`src/rtl/uart_byte_fifo.sv`:
```
`default_nettype none
// ============================================================================
// uart_byte_fifo : single-clock byte FIFO with registered count/flags and
//                  sticky overflow/underflow, buffering UART RX/TX data.
// Revision       : 1.0
// ============================================================================
module uart_byte_fifo #(
   parameter int DATA_W = 8,
   parameter int ADDR_W = 8
) (
   input  logic                Clk,
   input  logic                Rst,
   input  logic                clr,
   input  logic                wr_en,
   input  logic [DATA_W-1:0]   wr_data,
   input  logic                rd_en,
   output logic [DATA_W-1:0]   rd_data,
   output logic [ADDR_W+2:0]   status,
   output logic                overflow,
   output logic                underflow
);

   localparam int          DEPTH    = 1 << ADDR_W;
   localparam logic [ADDR_W:0] CNT_FULL = {1'b1, {ADDR_W{1'b0}}};

   logic [DATA_W-1:0] mem_q [DEPTH];

   logic [ADDR_W-1:0] wr_ptr_q, wr_ptr_d;
   logic [ADDR_W-1:0] rd_ptr_q, rd_ptr_d;
   logic [ADDR_W:0]   count_q, count_d;
   logic              full_q, full_d;
   logic              empty_q, empty_d;
   logic              overflow_q, overflow_d;
   logic              underflow_q, underflow_d;
   logic [DATA_W-1:0] rd_data_q, rd_data_d;
   logic              push_ok;
   logic              pop_ok;

   // Accept decisions use the registered flags; a full FIFO still takes a
   // push when a pop frees the slot on the same edge.
   always_comb begin
      push_ok     = 1'b0;
      pop_ok      = 1'b0;
      wr_ptr_d    = wr_ptr_q;
      rd_ptr_d    = rd_ptr_q;
      count_d     = count_q;
      overflow_d  = overflow_q;
      underflow_d = underflow_q;
      rd_data_d   = rd_data_q;

      if (clr) begin
         wr_ptr_d    = '0;
         rd_ptr_d    = '0;
         count_d     = '0;
         overflow_d  = 1'b0;
         underflow_d = 1'b0;
      end else begin
         push_ok = wr_en & (~full_q | rd_en);
         pop_ok  = rd_en & ~empty_q;

         if (push_ok) begin
            wr_ptr_d = wr_ptr_q + ADDR_W'(1);
         end
         if (pop_ok) begin
            rd_ptr_d  = rd_ptr_q + ADDR_W'(1);
            rd_data_d = mem_q[rd_ptr_q];
         end

         if (push_ok && !pop_ok) begin
            count_d = count_q + (ADDR_W + 1)'(1);
         end else if (pop_ok && !push_ok) begin
            count_d = count_q - (ADDR_W + 1)'(1);
         end

         if (wr_en && !push_ok) begin
            overflow_d = 1'b1;
         end
         if (rd_en && !pop_ok) begin
            underflow_d = 1'b1;
         end
      end

      full_d  = (count_d == CNT_FULL);
      empty_d = (count_d == '0);
   end

   always_ff @(posedge Clk) begin
      if (Rst) begin
         wr_ptr_q    <= '0;
         rd_ptr_q    <= '0;
         count_q     <= '0;
         full_q      <= 1'b0;
         empty_q     <= 1'b1;
         overflow_q  <= 1'b0;
         underflow_q <= 1'b0;
         rd_data_q   <= '0;
      end else begin
         wr_ptr_q    <= wr_ptr_d;
         rd_ptr_q    <= rd_ptr_d;
         count_q     <= count_d;
         full_q      <= full_d;
         empty_q     <= empty_d;
         overflow_q  <= overflow_d;
         underflow_q <= underflow_d;
         rd_data_q   <= rd_data_d;
      end
   end

   // Storage is deliberately left out of reset.
   always_ff @(posedge Clk) begin
      if (!Rst && push_ok) begin
         mem_q[wr_ptr_q] <= wr_data;
      end
   end

   assign rd_data   = rd_data_q;
   assign status    = {count_q, empty_q, full_q};
   assign overflow  = overflow_q;
   assign underflow = underflow_q;

endmodule
`default_nettype wire

```
`config.mk`:
```
export PLATFORM = ihp-sg13g2
export DESIGN_NAME = uart_byte_fifo
export DESIGN_NICKNAME = d
export VERILOG_FILES = /design/src/rtl/uart_byte_fifo.sv
export SDC_FILE = /design/constraint.sdc
export NUM_CORES = 2
export LEC_CHECK = 0
export BUFFER_PORTS_ARGS = -buffer_cell sg13g2_buf_1
export CAP_MARGIN = 10
export CORE_MARGIN = 20
export CORE_UTILIZATION = 48
export DETAILED_ROUTE_END_ITERATION = 10
export PLACE_DENSITY = 0.74
export SYNTH_ARGS = -nofsm -noshare
export SYNTH_HDL_FRONTEND = slang
export SYNTH_SLANG_ARGS = --single-unit
```
`constraint.sdc`:
```
create_clock -name Clk -period 2.3 [get_ports Clk]
set_clock_uncertainty 0.1 [all_clocks]
set_input_delay 0.46 -clock Clk [delete_from_list [all_inputs] [get_ports Clk]]
set_output_delay 0.46 -clock Clk [all_outputs]
set_load 0.1 [all_outputs]
```
`ihp-sg13g2_excerpts/config.mk`:
```
# From ihp-sg13g2/config.mk (excerpt)
# A value set with ?= is a default, which the design's own settings replace.
export DONT_USE_CELLS += \
sg13g2_lgcp_1 \
sg13g2_sighold \
sg13g2_slgcp_1 \
sg13g2_dfrbp_2
export IO_PLACER_V ?= Metal2
export IO_PLACER_H ?= Metal3
export CORE_MARGIN ?= 17.5
export PLACE_DENSITY ?= 0.65
export MIN_ROUTING_LAYER    ?= Metal2
export MAX_ROUTING_LAYER    ?= Metal5
```
`ihp-sg13g2_excerpts/tech.lef`:
```
# From ihp-sg13g2/lef/sg13g2_tech.lef (excerpt)
LAYER Metal2
  TYPE ROUTING ;
  DIRECTION VERTICAL ;
  PITCH 0.48 ;
  WIDTH 0.20 ;
END Metal2
LAYER Metal3
  TYPE ROUTING ;
  DIRECTION HORIZONTAL ;
  PITCH 0.42 ;
  WIDTH 0.20 ;
END Metal3
LAYER Metal4
  TYPE ROUTING ;
  DIRECTION VERTICAL ;
  PITCH 0.48 ;
  WIDTH 0.20 ;
END Metal4
LAYER Metal5
  TYPE ROUTING ;
  DIRECTION HORIZONTAL ;
  PITCH 0.42 ;
  WIDTH 0.20 ;
END Metal5
# From ihp-sg13g2/lef/sg13g2_stdcell.lef (excerpt)
SITE CoreSite
  CLASS CORE ;
  SIZE 0.48 BY 3.78 ;
END CoreSite
```
`ihp-sg13g2_excerpts/setRC.tcl`:
```
# From ihp-sg13g2/setRC.tcl (excerpt)
# Resistance in kohm and capacitance in pF, per um of wire. Final timing uses extracted values instead.
set_layer_rc -layer Metal2 -resistance 2.53519E-03 -capacitance 1.69121E-04
set_layer_rc -layer Metal3 -resistance 1.54329E-03 -capacitance 1.82832E-04
set_layer_rc -layer Metal4 -resistance 6.31424E-04 -capacitance 1.66454E-04
set_layer_rc -layer Metal5 -resistance 6.84051E-04 -capacitance 8.57431E-05
set_wire_rc -signal -resistance 2.07259E-03 -capacitance 1.73072E-04
set_wire_rc -clock -resistance 2.48603E-03 -capacitance 1.44812E-04
```
`ihp-sg13g2_excerpts/cells.lib`:
```
/* Excerpt of the cell library that the flow read, with its values unchanged. It holds, for a
   selection of cell families, the type with the most total area after synthesis. It also covers
   part of the worst setup path after synthesis. Some of that path's arcs have their delay table,
   with only the index points near the path's slews and loads. Of an arc's conditions, only those
   that set its delay on the path are kept. The other tables are samples, cut to their first index
   points. Everything else is left out. */
/* ihp-sg13g2/lib/sg13g2_stdcell_typ_1p20V_25C.lib */
library (sg13g2_stdcell_typ_1p20V_25C) {
  delay_model : table_lookup;
  capacitive_load_unit (1,pf);
  leakage_power_unit : "1pW";
  time_unit : "1ns";
  voltage_unit : "1V";
  nom_temperature : 25;
  nom_voltage : 1.2;
  operating_conditions (sg13g2_stdcell_typ_1p20V_25C) {
    process : 1;
    temperature : 25;
    voltage : 1.2;
  }
  power_lut_template (POWER_7x7ds1) {
    variable_1 : input_transition_time;
    variable_2 : total_output_net_capacitance;
  }
  lu_table_template (TIMING_DELAY_7x7ds1) {
    variable_1 : input_net_transition;
    variable_2 : total_output_net_capacitance;
  }
  power_lut_template (passive_POWER_7x1ds1) {
    variable_1 : input_transition_time;
  }
  cell (sg13g2_a221oi_1) {
    area : 14.5152;
    pin (Y) {
      direction : "output";
      function : "!((A1*A2)+(B1*B2)+C1)";
      timing () {
        related_pin : "A1";
        timing_sense : negative_unate;
        timing_type : combinational;
        when : "(A2 * B1 * !B2 * !C1)";
        cell_rise (TIMING_DELAY_7x7ds1) {
          index_1 ("0.0186, 0.0966, 0.174");
          index_2 ("0.001, 0.0234");
          values ( \
            "0.10679, 0.30735", \
            "0.135137, 0.3378", \
            "0.154811, 0.360753" \
          );
        }
      }
    }
    pin (A1) {
      direction : "input";
      capacitance : 0.00296655;
    }
    pin (A2) {
      direction : "input";
      capacitance : 0.00300247;
    }
    pin (B1) {
      direction : "input";
      capacitance : 0.00292453;
    }
    pin (B2) {
      direction : "input";
      capacitance : 0.00302059;
    }
    pin (C1) {
      direction : "input";
      capacitance : 0.0028559;
    }
  }
  cell (sg13g2_and3_1) {
    area : 12.7008;
    pin (X) {
      direction : "output";
      function : "(A*B*C)";
      timing () {
        related_pin : "C";
        timing_sense : positive_unate;
        timing_type : combinational;
        cell_rise (TIMING_DELAY_7x7ds1) {
          index_1 ("0.0186, 0.0966, 0.174, 0.3294");
          index_2 ("0.001, 0.0234");
          values ( \
            "0.102966, 0.178324", \
            "0.132, 0.208011", \
            "0.152779, 0.230248", \
            "0.18448, 0.264937" \
          );
        }
      }
    }
    pin (A) {
      direction : "input";
      capacitance : 0.00253572;
    }
    pin (B) {
      direction : "input";
      capacitance : 0.00251441;
    }
    pin (C) {
      direction : "input";
      capacitance : 0.00252248;
    }
  }
  cell (sg13g2_buf_4) {
    area : 14.5152;
    cell_leakage_power : 337.354;
    pin (X) {
      direction : "output";
      function : "A";
      timing () {
        related_pin : "A";
        timing_sense : positive_unate;
        timing_type : combinational;
        cell_rise (TIMING_DELAY_7x7ds1) {
          index_1 ("0.174, 0.3294, 0.6408");
          index_2 ("0.001, 0.0936");
          values ( \
            "0.142069, 0.221334", \
            "0.186016, 0.270647", \
            "0.250398, 0.343617" \
          );
        }
      }
    }
    pin (A) {
      direction : "input";
      capacitance : 0.00370215;
    }
  }
  cell (sg13g2_dfrbpq_1) {
    area : 48.9888;
    cell_leakage_power : 510.516;
    pin (Q) {
      direction : "output";
      function : "IQ";
    }
    pin (CLK) {
      direction : "input";
      capacitance : 0.00276968;
      internal_power () {
        rise_power (passive_POWER_7x1ds1) {
          index_1 ("0.0186, 0.0966");
          values ( \
            "0.0110468, 0.0106605" \
          );
        }
      }
    }
    pin (D) {
      direction : "input";
      capacitance : 0.00141962;
    }
    pin (RESET_B) {
      direction : "input";
      capacitance : 0.00508666;
    }
    ff (IQ,IQN) {
      clear : "RESET_B'";
      clocked_on : "CLK";
      next_state : "D";
    }
  }
  cell (sg13g2_mux2_1) {
    area : 18.144;
    cell_leakage_power : 246.339;
    pin (X) {
      direction : "output";
      function : "(!S*A0)+(S*A1)";
      internal_power () {
        related_pin : "S";
        rise_power (POWER_7x7ds1) {
          index_1 ("0.0186, 0.0966");
          index_2 ("0.001, 0.0234");
          values ( \
            "0.00907677, 0.00945737", \
            "0.00898543, 0.00934673" \
          );
        }
      }
    }
    pin (A0) {
      direction : "input";
      capacitance : 0.00278055;
    }
    pin (A1) {
      direction : "input";
      capacitance : 0.00288461;
    }
    pin (S) {
      direction : "input";
      capacitance : 0.00505031;
    }
  }
  cell (sg13g2_nand3_1) {
    area : 9.072;
    pin (Y) {
      direction : "output";
      function : "!(A*B*C)";
      timing () {
        related_pin : "C";
        timing_sense : negative_unate;
        timing_type : combinational;
        cell_fall (TIMING_DELAY_7x7ds1) {
          index_1 ("0.0186, 0.0966");
          index_2 ("0.001, 0.0234");
          values ( \
            "0.0571511, 0.192513", \
            "0.0828929, 0.223763" \
          );
        }
      }
    }
    pin (A) {
      direction : "input";
      capacitance : 0.00287977;
    }
    pin (B) {
      direction : "input";
      capacitance : 0.00300949;
    }
    pin (C) {
      direction : "input";
      capacitance : 0.00297917;
    }
  }
  cell (sg13g2_nor2_1) {
    area : 7.2576;
    cell_leakage_power : 82.9235;
    pin (Y) {
      direction : "output";
      function : "!(A+B)";
    }
    pin (A) {
      direction : "input";
      capacitance : 0.00304068;
    }
    pin (B) {
      direction : "input";
      capacitance : 0.00291906;
    }
  }
  cell (sg13g2_nor4_2) {
    area : 21.7728;
    pin (Y) {
      direction : "output";
      function : "!(A+B+C+D)";
      timing () {
        related_pin : "D";
        timing_sense : negative_unate;
        timing_type : combinational;
        cell_rise (TIMING_DELAY_7x7ds1) {
          index_1 ("0.0186, 0.0966");
          index_2 ("0.001, 0.0468, 0.078");
          values ( \
            "0.0622659, 0.339914, 0.524625", \
            "0.0865372, 0.365531, 0.550956" \
          );
        }
      }
    }
    pin (A) {
      direction : "input";
      capacitance : 0.00575888;
    }
    pin (B) {
      direction : "input";
      capacitance : 0.00571716;
    }
    pin (C) {
      direction : "input";
      capacitance : 0.00567206;
    }
    pin (D) {
      direction : "input";
      capacitance : 0.00553397;
    }
  }
  cell (sg13g2_o21ai_1) {
    area : 9.072;
    pin (Y) {
      direction : "output";
      function : "!((A1+A2)*B1)";
      timing () {
        related_pin : "A1";
        timing_sense : negative_unate;
        timing_type : combinational;
        cell_fall (TIMING_DELAY_7x7ds1) {
          index_1 ("0.0186, 0.0966");
          index_2 ("0.001, 0.0234");
          values ( \
            "0.0463427, 0.141384", \
            "0.0732122, 0.176555" \
          );
        }
      }
    }
    pin (A1) {
      direction : "input";
      capacitance : 0.00337155;
    }
    pin (A2) {
      direction : "input";
      capacitance : 0.0033406;
    }
    pin (B1) {
      direction : "input";
      capacitance : 0.00320963;
    }
  }
}
```
Cells and area after synthesis, for the excerpt's cell types:

Instances and area
* dfrbpq_1: number 2085, total area 102141.6 um^2
* mux2_1: number 2138, total area 38791.9 um^2
* buf_4: number 232, total area 3367.5 um^2
* nor2_1: number 215, total area 1560.4 um^2
* o21ai_1: number 169, total area 1533.2 um^2
* a221oi_1: number 59, total area 856.4 um^2
* nand3_1: number 49, total area 444.5 um^2
* nor4_2: number 3, total area 65.3 um^2
* and3_1: number 5, total area 63.5 um^2
* other types (30): number 1874, total area 32536.8 um^2
* total: number 6829, total area 181361.2 um^2

Slew, load and delay along the worst setup path after synthesis:

OpenSTA, ideal clock, no wires.

* path type: flip-flop to flip-flop
* clock arrival at the launching flip-flop: 0.0000 ns

Arc by arc
* dfrbpq_1: timing arc CLK -> Q, edge in and out rise -> rise, input slew 0.0000 ns, fanout 2, output load 0.1039 pF, cell delay 0.4358 ns
* buf_4: timing arc A -> X, edge in and out rise -> rise, input slew 0.4256 ns, fanout 5, output load 0.0167 pF, cell delay 0.2207 ns
* nand3_1: timing arc C -> Y, edge in and out rise -> fall, input slew 0.0520 ns, fanout 1, output load 0.0054 pF, cell delay 0.0949 ns
* nor4_2: timing arc D -> Y, edge in and out fall -> rise, input slew 0.0725 ns, fanout 5, output load 0.0146 pF, cell delay 0.1616 ns
* and3_1: timing arc C -> X, edge in and out rise -> rise, input slew 0.1855 ns, fanout 1, output load 0.0087 pF, cell delay 0.1819 ns
* buf_8: timing arc A -> X, edge in and out rise -> rise, input slew 0.0558 ns, fanout 3, output load 0.0079 pF, cell delay 0.0766 ns
* and3_1: timing arc C -> X, edge in and out rise -> rise, input slew 0.0195 ns, fanout 1, output load 0.0035 pF, cell delay 0.1116 ns
* o21ai_1: timing arc A1 -> Y, edge in and out rise -> fall, input slew 0.0347 ns, fanout 1, output load 0.0030 pF, cell delay 0.0605 ns
* a221oi_1: timing arc A1 -> Y, edge in and out fall -> rise, input slew 0.0396 ns, fanout 2, output load 0.0058 pF, cell delay 0.1579 ns
* a21o_1: timing arc A2 -> X, edge in and out rise -> rise, input slew 0.1433 ns, fanout 1, output load 0.0014 pF, cell delay 0.1339 ns

* arrival time: 1.6354 ns
* data required time: 2.0826 ns
* setup slack: 0.4472 ns

==> metrics.yaml <==
yosys:
  yosysMostFrequentCell: "mux2_1"
  ys.flop_type: "dfrbpq_1"
  yosys_warnings: 1
  syn_area_per_cell_um2: 26.6
  syn_area_mm2: 0.181
  yosysTopAreaCell: "dfrbpq_1"
  syn_inst: 6829
  synth_top_area_share: 0.563
  yosysSeqAreaShare: 0.563
  ys_seq_elements: 2085
  synthTopCellsByCount: "mux2_1, dfrbpq_1, mux4_1"
  yosys-top-cells-area: "dfrbpq_1, mux2_1, mux4_1"
  synth_cell_type_count: 39
critical_path:
  worstSetupStartpoint: "rd_ptr_q[0]"
  required_ns: 2.55
  slowest_stage: "mux4_1"
  crit_chain: "buf_8, buf_8, buf_4, buf_8, buf_8, buf_1, mux4_1, a22oi_1, and2_1, a221oi_1, a22oi_1, buf_8, a21oi_1"
  path_common_cell: "buf_8"
  r2r-start: "rd_ptr_q[0]"
  crit_family: "buffers and inverters"
  end_kind: "register"
  path_class: "register to register"
  cpPeakStageDelay_ns: 0.28
  crit_path_start_kind: "register"
  cp_max_fo: 8
  path_buf_inv: 7
  cp.arrival_ns: 2.51
grt:
  grt_pass1_vias: 66100
  antenna_found_initial: 5
  grt_max_degree: 17
  track_usage: 0.118
  grt_overflow_total: 0
  grt_pass1_wl_um: 573000
layout:
  stdcell_count: 9821
  antenna_cells: 0
  syn2layout_area_growth_pct: 20.9
  final_layout_size_suffix_gt1_frac: 0.120
  layout.nets: 9820
  final_core_util: 0.586
cts:
  numCtsBuffers: 342
  cts.path.max_buffers: 4
  clk_latency_ns: 0.48
  h-tree-depth: 6
  clk_pin_slew_ns: 0.03
  tritoncts: "done"
  cts.sinks: 2085
  ctsRootBufferMaster: "buf_16"
placed_design:
  pre_cts_ws_ns: -0.156
  routabilityCongestion: 0.496
  dpl.hpwl_um: 303000
  dp.cells: 9460
  port_buffers: 33
run_status:
  violations: "max-fanout violations"
  outcome: "finished with violations"
routing:
  first_iter_violations: 3865
  wire_per_inst_um: 40.9
  metal4WireLength_um: 15700
  dr.pass1.iters: 5
  drtAntennaViolNets: 0
  via_per_inst: 6.32
  top_layer: "Metal5"
  wl_metal2_um: 203000
  drc: 0
  vias: 62100
  wirelength_um: 401000
  metal3_length_um: 182000
sta:
  maxSlewHeadroom: 0.685
  hold_viol: 0
  period_minus_slack_ns: 2.25
  drv_fanout: 1
  drv_slew: 0
  clock.fmax_ghz: 0.444
  grt_setup_unrepaired: "yes"
  setup_viol: 0
  post-route-period-util: 0.980
  worst_pin_slew_ns: 0.791
  worst_slack_ns: 0.0461
worst_hold_path:
  min_from: "overflow"
  hold_path_class: "register to register"
die:
  core-area_mm2: 0.374
  nWellTaps: 0
  rows: 161
  initial_core_util: 0.485
  dieArea_mm2: 0.429
  die_h_um: 655
  die_w_um: 655
  io_pins: 34
power:
  max-vdd-ir-drop_v: 0.0121
  power_leakage_nw: 11400
  power_mw: 85.3
  power_density_mw_per_mm2: 389
run:
  drv_cap: 0
sequential cells by signal, indices dropped and copies added, names as in the netlist:
register   cells
rd_data        8
mem_q       2048
wr_ptr_q       8
underflow      1
empty_q        1
full_q         1
overflow       1
rd_ptr_q       8
count_q        9
cells by family after synthesis:
logic type,share of synthesized area
multiplexers,0.313
other,0.0000400
XOR/XNOR,0.00192
buffers and inverters,0.0579
flip-flops,0.563
AO/OA/AOI/OAI,0.0220
AND/OR/NAND/NOR,0.0416
power by group:
group | internal, mW | switching, mW
Clock | 22.6 | 11.4
Sequential | 49.3 | 0.0604
Combinational | 0.649 | 1.22
Total | 72.6 | 12.7
stage by stage:
stage / area (um^2) / hold WS [ns] / setup TNS (ns)
5_1_grt: 219000 / 0.0290 / -0.0223
4_1_cts: 219000 / 0.0116 / 0
3_3_place_gp: 203000 / 0.172 / -2.93
2_1_floorplan: 196000 / 0.197 / 0
3_5_place_dp: 203000 / 0.175 / -1.47
6_report: 219000 / 0.178 / 0
placed cells by master (no fill, tap or decap), types with 68 or more instances in the layout:
| cell type | netlist | routed |
|---|---|---|
| buf_1 | 291 | 687 |
| nand2_1 | 182 | 181 |
| buf_4 | 232 | 129 |
| mux4_1 | 473 | 473 |
| tiehi | 1 | 2085 |
| nor2_1 | 215 | 212 |
| o21ai_1 | 169 | 169 |
| buf_2 | 164 | 242 |
| nand2b_1 | 150 | 149 |
| a21oi_1 | 70 | 68 |
| mux2_1 | 2138 | 2138 |
| dfrbpq_1 | 2085 | 2084 |
| buf_8 | 142 | 314 |
| a22oi_1 | 69 | 69 |
| nor2_2 | 94 | 97 |
| buf_16 | 1 | 365 |
worst reg2reg max path, stage by stage, from the launching register on:
cell and delay, ns:
dfrbpq_1 0.22, buf_8 0.12, buf_8 0.08, buf_4 0.13, buf_8 0.12, buf_8 0.11
buf_1 0.14, mux4_1 0.28, a22oi_1 0.19, and2_1 0.21, a221oi_1 0.12, a22oi_1 0.18
buf_8 0.12, a21oi_1 0.05
routing by layer:
metal	up-vias	track usage
Metal1	30800	-
Metal2	29600	0.276
Metal3	1589	0.195
Metal4	41	0.00571
Metal5	-	0.000282
repair_timing:
action                                 in CTS  in global routing
setup buffers                               1                  2
pin swaps                                   1                 19
setup endpoints to repair                   7                  8
resized for setup                           9                 32
endpoints found under the hold margin       1                  0
hold buffers                                1                  0
final timing paths:
kind | end | slack [ns] | cells past startpoint
max | rd_data[5] | 0.05 | 13
min | overflow | 0.18 | 2
min reg2reg | overflow | 0.18 | 2
max reg2reg | rd_data[5] | 0.05 | 13
area by class of cell:
| class | instances | area, um^2 |
|---|---|---|
| timing repair buffer | 1380 | 16800 |
| inverter | 26 | 147 |
| tie | 2085 | 15100 |
| sequential | 2085 | 102000 |
| fill | 17400 | 155000 |
| multi-input combinational | 3887 | 68800 |
| clock buffer | 358 | 16200 |
Note: power is estimated with default switching activity, not from simulation.
